--- src/rtl/pipeline_stall_controller_if.sv ---
// pipeline_stall_controller_if: hazard inputs, pipeline control outputs and statistics of the stall controller.
interface pipeline_stall_controller_if #(
    parameter int CNT_W = 16
);
    logic             load_use;
    logic             branch_taken;
    logic             mem_req;
    logic             mem_ready;
    logic             stats_clr;
    logic             pc_write;
    logic             if_id_write;
    logic             if_id_flush;
    logic             id_ex_bubble;
    logic             pipe_hold;
    logic             mem_wb_bubble;
    logic [1:0]       state;
    logic [CNT_W-1:0] stall_cnt;
    logic [CNT_W-1:0] flush_cnt;
    logic             mem_timeout;
    modport master (
        output load_use, branch_taken, mem_req, mem_ready, stats_clr,
        input  pc_write, if_id_write, if_id_flush, id_ex_bubble, pipe_hold,
               mem_wb_bubble, state, stall_cnt, flush_cnt, mem_timeout
    );
    modport slave (
        input  load_use, branch_taken, mem_req, mem_ready, stats_clr,
        output pc_write, if_id_write, if_id_flush, id_ex_bubble, pipe_hold,
               mem_wb_bubble, state, stall_cnt, flush_cnt, mem_timeout
    );
endinterface

--- src/rtl/pipeline_stall_controller.sv ---
// pipeline_stall_controller: merges load-use, taken-branch and data-memory wait into pipeline enables/flushes/bubbles.
module pipeline_stall_controller #(
    parameter int CNT_W       = 16,
    parameter int MEM_TIMEOUT = 15
) (
    input logic                          clk,
    input logic                          rst,
    pipeline_stall_controller_if.slave   bus
);
    typedef enum logic [1:0] {RUN = 2'b00, MEM_WAIT = 2'b01, ERROR = 2'b10} state_t;
    state_t           r_state, w_next;
    logic [7:0]       r_wait_cnt, w_wait_nxt;
    logic [CNT_W-1:0] r_stall_cnt, r_flush_cnt;
    logic             r_timeout;
    logic             w_hold, w_set_to, w_mem_stall, w_pc_write, w_if_id_flush;
    assign w_mem_stall = bus.mem_req & ~bus.mem_ready;
    always_comb begin
        w_next     = r_state;
        w_wait_nxt = r_wait_cnt;
        w_hold     = 1'b0;
        w_set_to   = 1'b0;
        case (r_state)
            RUN: begin
                w_hold     = w_mem_stall;
                w_next     = w_mem_stall ? MEM_WAIT : RUN;
                w_wait_nxt = w_mem_stall ? 8'd1 : 8'd0;
            end
            MEM_WAIT: begin
                // mem_req dropping counts as completion, so only a live unfinished request keeps the hold
                w_hold     = w_mem_stall;
                w_set_to   = w_mem_stall && (r_wait_cnt == 8'(MEM_TIMEOUT));
                w_next     = !w_mem_stall ? RUN : w_set_to ? ERROR : MEM_WAIT;
                w_wait_nxt = !w_mem_stall ? 8'd0 : w_set_to ? r_wait_cnt : r_wait_cnt + 8'd1;
            end
            ERROR: w_hold = 1'b1;
            default: begin
                w_next     = RUN;
                w_wait_nxt = 8'd0;
            end
        endcase
    end
    // Outputs follow rst combinationally so the pipeline is frozen while reset is held
    assign w_pc_write        = rst & ~w_hold & ~bus.load_use;
    assign w_if_id_flush     = rst & ~w_hold & ~bus.load_use & bus.branch_taken;
    assign bus.pc_write      = w_pc_write;
    assign bus.if_id_write   = w_pc_write;
    assign bus.if_id_flush   = w_if_id_flush;
    assign bus.id_ex_bubble  = rst & ~w_hold & bus.load_use;
    assign bus.pipe_hold     = ~rst | w_hold;
    assign bus.mem_wb_bubble = rst & w_hold;
    assign bus.state         = r_state;
    assign bus.stall_cnt     = r_stall_cnt;
    assign bus.flush_cnt     = r_flush_cnt;
    assign bus.mem_timeout   = r_timeout;
    always_ff @(posedge clk or negedge rst) begin
        if (!rst) begin
            r_state     <= RUN;
            r_wait_cnt  <= 8'd0;
            r_stall_cnt <= '0;
            r_flush_cnt <= '0;
            r_timeout   <= 1'b0;
        end else begin
            r_state     <= w_next;
            r_wait_cnt  <= w_wait_nxt;
            r_timeout   <= r_timeout | w_set_to;
            r_stall_cnt <= bus.stats_clr ? '0 : (!w_pc_write && r_stall_cnt != '1) ? r_stall_cnt + CNT_W'(1) : r_stall_cnt;
            r_flush_cnt <= bus.stats_clr ? '0 : (w_if_id_flush && r_flush_cnt != '1) ? r_flush_cnt + CNT_W'(1) : r_flush_cnt;
        end
    end
endmodule

--- src/flat_wrapper.sv ---
// flat-port wrapper written by rule: the top's interface ports become plain ports
module pipeline_stall_controller_flat 
#(
    parameter int CNT_W       = 16,
    parameter int MEM_TIMEOUT = 15
)
  (clk, rst, bus_load_use, bus_branch_taken, bus_mem_req, bus_mem_ready, bus_stats_clr, bus_pc_write, bus_if_id_write, bus_if_id_flush, bus_id_ex_bubble, bus_pipe_hold, bus_mem_wb_bubble, bus_state, bus_stall_cnt, bus_flush_cnt, bus_mem_timeout);
  pipeline_stall_controller_if #(.CNT_W(CNT_W)) bus_i ();
  input logic clk;
  input logic rst;
  input wire logic [$bits(bus_i.load_use)-1:0] bus_load_use;
  input wire logic [$bits(bus_i.branch_taken)-1:0] bus_branch_taken;
  input wire logic [$bits(bus_i.mem_req)-1:0] bus_mem_req;
  input wire logic [$bits(bus_i.mem_ready)-1:0] bus_mem_ready;
  input wire logic [$bits(bus_i.stats_clr)-1:0] bus_stats_clr;
  output wire logic [$bits(bus_i.pc_write)-1:0] bus_pc_write;
  output wire logic [$bits(bus_i.if_id_write)-1:0] bus_if_id_write;
  output wire logic [$bits(bus_i.if_id_flush)-1:0] bus_if_id_flush;
  output wire logic [$bits(bus_i.id_ex_bubble)-1:0] bus_id_ex_bubble;
  output wire logic [$bits(bus_i.pipe_hold)-1:0] bus_pipe_hold;
  output wire logic [$bits(bus_i.mem_wb_bubble)-1:0] bus_mem_wb_bubble;
  output wire logic [$bits(bus_i.state)-1:0] bus_state;
  output wire logic [$bits(bus_i.stall_cnt)-1:0] bus_stall_cnt;
  output wire logic [$bits(bus_i.flush_cnt)-1:0] bus_flush_cnt;
  output wire logic [$bits(bus_i.mem_timeout)-1:0] bus_mem_timeout;
  assign bus_i.load_use = bus_load_use;
  assign bus_i.branch_taken = bus_branch_taken;
  assign bus_i.mem_req = bus_mem_req;
  assign bus_i.mem_ready = bus_mem_ready;
  assign bus_i.stats_clr = bus_stats_clr;
  assign bus_pc_write = bus_i.pc_write;
  assign bus_if_id_write = bus_i.if_id_write;
  assign bus_if_id_flush = bus_i.if_id_flush;
  assign bus_id_ex_bubble = bus_i.id_ex_bubble;
  assign bus_pipe_hold = bus_i.pipe_hold;
  assign bus_mem_wb_bubble = bus_i.mem_wb_bubble;
  assign bus_state = bus_i.state;
  assign bus_stall_cnt = bus_i.stall_cnt;
  assign bus_flush_cnt = bus_i.flush_cnt;
  assign bus_mem_timeout = bus_i.mem_timeout;
  pipeline_stall_controller #(.CNT_W(CNT_W), .MEM_TIMEOUT(MEM_TIMEOUT)) u_core (.clk(clk), .rst(rst), .bus(bus_i));
endmodule
--- config.mk ---
export PLATFORM = ihp-sg13g2
export DESIGN_NAME = pipeline_stall_controller_flat
export DESIGN_NICKNAME = d
export VERILOG_FILES = /design/src/rtl/pipeline_stall_controller_if.sv /design/src/rtl/pipeline_stall_controller.sv /design/src/flat_wrapper.sv
export SDC_FILE = /design/constraint.sdc
export NUM_CORES = 1
export LEC_CHECK = 0
export BUFFER_PORTS_ARGS = -buffer_cell sg13g2_buf_2
export CAP_MARGIN = 15
export CORE_MARGIN = 22
export CORE_UTILIZATION = 50
export CTS_CLUSTER_SIZE = 4
export DETAILED_ROUTE_END_ITERATION = 6
export HOLD_SLACK_MARGIN = 0.1
export PLACE_DENSITY = 0.78
export SLEW_MARGIN = 25
export SYNTH_ARGS = -nofsm -noshare
export SYNTH_HDL_FRONTEND = slang
export SYNTH_SLANG_ARGS = --single-unit
export TNS_END_PERCENT = 20
--- constraint.sdc ---
create_clock -name clk -period 1.2 [get_ports clk]
set_input_delay 0.12 -clock clk [delete_from_list [all_inputs] [get_ports clk]]
set_output_delay 0.12 -clock clk [all_outputs]
set_load 0.01 [all_outputs]
==> key figures <==
Setup path
  • CP required: 1300 ps
  • Buf+Inv Stages, Crit Path: 2
  • Crit path kind: reg2reg
  • Worst R2R Start: u_core.bus.state[1]$_DFFE_PN0N_
  • Reg2reg setup slack: -3 ps
  • R2R Path End: u_core.bus.flush_cnt[9]$_DFFE_PN0P_
  • CP peak stage delay: 210 ps
  • Reg2reg path depth: 7
  • Slowest cell on the critical path: and4_1
  • Critical Path Stages: 7
  • Max Fanout on Critical Path: 5
  • Crit path max-delay family: simple AND/OR/NAND/NOR gates
  • Setup crit end kind: register
  • CP Cell Sequence: nor2_2 -> a221oi_1 -> buf_2 -> buf_8 -> and4_1 -> nand3b_1 -> a21oi_1
  • Crit path launch type: register
  • Worst Path Arrival: 1300 ps

CTS
  • Root Buffer: buf_4
  • TritonCTS clock tree: done
  • Clk sink count: 43
  • Htree depth: 3
  • Clock Latency Late Sink: 230 ps
  • Clock Tree Buf Depth: 2
  • Clk slew on worst S/H paths: 40 ps
  • Total CTS buffers: 9

Drt
  • Via count: 2205
  • ANT nets after route: 0
  • Vias per cell: 6.02
  • DR iter-0 viols: 148
  • DR WL Metal3: 3.56 mm
  • Metal4 wire length: 223 um
  • Avg WL per Cell: 23.5 um
  • Post-route DRC: 0
  • DRT Metal2 WL: 4.80 mm
  • DRT Pass-1 Iters: 4
  • Wirelength, routed: 8.59 mm

Power
  • Maximum VDD drop: 4.38 mV
  • LEAKAGE: 219 nW
  • Power Density: 501 mW/mm^2

STA
  • # setup viols final: 2
  • Slew margin rel.: 90.2%
  • Part of the cycle the worst path needs: 100%
  • RSZ-0062 raised after global routing: true
  • Max-fanout violation count: 0
  • Setup slack after layout: -3.21 ps
  • Tmin final: 1200 ps
  • Slew Limit Fails: 0
  • Fin Setup TNS: -3.41 ps
  • Actual slew at the worst max-slew pin: 245 ps
  • Final hold viol count: 0
  • Clock skew: 5.32 ps
  • Achievable Freq: 0.831 GHz

Status
  • Failing checks: negative setup slack
  • Status: finished with violations

Finish
  • Ratio of cells with drive above 1 in the final layout: 20.8%
  • Util after Layout: 62.7%
  • Fillers: 434
  • Area Growth Syn to Fin: 23.8%
  • ANT cells: 0
  • NumNets Final: 370

Logic synthesis
  • Synth Warn #: 1
  • Mapped Cells: 258
  • Mapped Avg Cell Area: 16.3 um^2
  • Syn Nets: 265
  • Distinct cell type count of the synthesized netlist: 31
  • Post-synthesis sequential area ratio: 50.0%
  • Top FF cell, synth: dfrbpq_1
  • Synthesized area: 0.00422 mm^2
  • Yosys reg bits: 43

Job
  • Max_cap viols: 0

Global route
  • First-pass GRT wire length: 13.3 mm
  • Largest net degree at the start of global routing: 9
  • Vias in the first global route: 2165
  • Initial antenna violation count: 0
  • Total track usage: 6.61%
  • Grt total ovfl: 0

Worst hold path
  • Hold endpoint: u_core.bus.stall_cnt[11]$_DFFE_PN0P_
  • Min-delay worst type: in2reg
  • Worst Hold Depth: 3
  • Beginning of the worst hold path: bus_stats_clr

Floorplan
  • Die area: 0.0185 mm^2
  • Row count: 24
  • Die width: 136 um
  • Starting density of the core: 50.7%
  • Die Y-Extent: 136 um
  • Core area: 0.00832 mm^2
  • Tapcell Cnt: 0
  • Ports: 48

Place
  • Setup slack after placement: -6.25 ps
  • Sum of net half-perimeters after detailed placement: 6.66 mm
  • Port buffer count: 47
  • GP Congestion: 0.505
## logic make-up after synthesis
family | after synthesis | share of synthesized area (%)
flip-flops | 43 | 50.0
AND/OR/NAND/NOR | 138 | 31.3
multiplexers | 2 | 0.861
AO/OA/AOI/OAI | 37 | 8.56
XOR/XNOR | 15 | 5.16
buffers and inverters | 23 | 4.17
## cells in the mapped netlist, drive strengths merged (4+ instances only)
master | count | area [um^2]
and3 | 5 | 63.5
nor2b | 10 | 90.7
xnor2 | 7 | 102
buf | 9 | 99.8
inv | 14 | 76.2
nor4 | 4 | 54.4
and2 | 9 | 81.6
nand3 | 17 | 154
nand4 | 13 | 142
dfrbpq | 43 | 2110
nor2 | 31 | 229
nand2 | 14 | 102
a21oi | 15 | 136
o21ai | 16 | 145
and4 | 10 | 145
nor3 | 16 | 160
xor2 | 8 | 116
## state kept, by name, indices dropped and copies added, names as in the netlist
register / flops
u_core.bus.flush_cnt: 16
u_core.bus.mem_timeout: 1
u_core.bus.stall_cnt: 16
u_core.bus.state: 2
u_core.r_wait_cnt: 8
## layout make-up
class | count | area (um^2) | area share [%]
sequential | 43 | 2110 | 40.4
multi-input combinational | 192 | 1950 | 37.3
timing repair buffer | 103 | 924 | 17.7
clock buffer | 9 | 131 | 2.50
inverter | 14 | 78.0 | 1.50
clock inverter | 5 | 27.2 | 0.522
## where the power goes
group	internal (mW)	switching [mW]
clock	0.288	0.326
sequential	1.92	0.00215
combinational	0.0261	0.0529
## worst min-delay path: stages
cell and delay (ps):
buf_2 80, nor2b_1 40, mux2_1 100
## per-stage QoR
step / area [um^2] / hold WS, ps / power [mW] / instances
after floorplan: 4220 / 217 / 1.97 / 258
after global placement: 4890 / 272 / 2.02 / 342
after detailed placement: 4890 / 279 / 2.03 / 342
after CTS: 5130 / 138 / 2.63 / 361
after global routing: 5220 / 140 / 2.69 / 366
final: 5220 / 151 / 2.62 / 366
## placed cells by master (no fill, tap or decap), types with 2 or more instances in the layout
| master | Yosys | final |
|---|---|---|
| nand3_1 | 17 | 17 |
| dfrbpq_1 | 43 | 41 |
| a21oi_1 | 15 | 14 |
| and2_1 | 9 | 8 |
| dfrbpq_2 | 0 | 2 |
| a221oi_1 | 3 | 3 |
| xnor2_1 | 7 | 7 |
| nor2_1 | 30 | 30 |
| or3_1 | 2 | 2 |
| and4_1 | 10 | 10 |
| nor3_2 | 2 | 3 |
| buf_2 | 1 | 52 |
| nand2_1 | 14 | 14 |
| mux2_1 | 2 | 2 |
| buf_4 | 0 | 10 |
| a21o_1 | 2 | 2 |
| o21ai_1 | 16 | 16 |
| nor3_1 | 14 | 13 |
| nand4_1 | 13 | 13 |
| xor2_1 | 8 | 8 |
| or2_1 | 2 | 2 |
| and3_1 | 5 | 5 |
| nor2b_1 | 10 | 10 |
| nand2b_1 | 3 | 3 |
| buf_1 | 6 | 45 |
| inv_1 | 14 | 18 |
| nor4_1 | 3 | 3 |
| buf_8 | 2 | 4 |
## routing by layer
layer   part of all wire [%]  track usage [%]  vias up
Metal1                     -                -     1161
Metal2                    56             17.9     1001
Metal3                    42             9.68       43
Metal4                   2.6                0        0
Metal5                     0                0        -
## worst max path at each step
stage                                                   start                                   end  slack, ps
final                         u_core.bus.state[1]$_DFFE_PN0N_   u_core.bus.flush_cnt[9]$_DFFE_PN0P_         -3
after global routing      u_core.bus.stall_cnt[5]$_DFFE_PN0P_  u_core.bus.stall_cnt[14]$_DFFE_PN0P_        -80
after CTS                     u_core.bus.state[1]$_DFFE_PN0N_  u_core.bus.flush_cnt[12]$_DFFE_PN0P_         -6
after detailed placement      u_core.bus.state[1]$_DFFE_PN0N_  u_core.bus.stall_cnt[11]$_DFFE_PN0P_         -6
after global placement        u_core.bus.state[1]$_DFFE_PN0N_  u_core.bus.stall_cnt[11]$_DFFE_PN0P_         50
after floorplan               u_core.bus.state[0]$_DFFE_PN0N_   u_core.bus.flush_cnt[1]$_DFFE_PN0P_         50
## repair_timing
| action | 4_1_cts | 5_1_grt |
|---|---|---|
| endpoints found under the setup margin | 3 | 27 |
| cloned | 0 | 0 |
| setup buffers | 4 | 5 |
| hold endpoints to repair | 2 | 0 |
| gates resized for setup | 7 | 9 |
| hold buffers | 1 | 0 |
| pin swaps | 3 | 14 |
No activity file was read; power rests on OpenSTA's default activity.
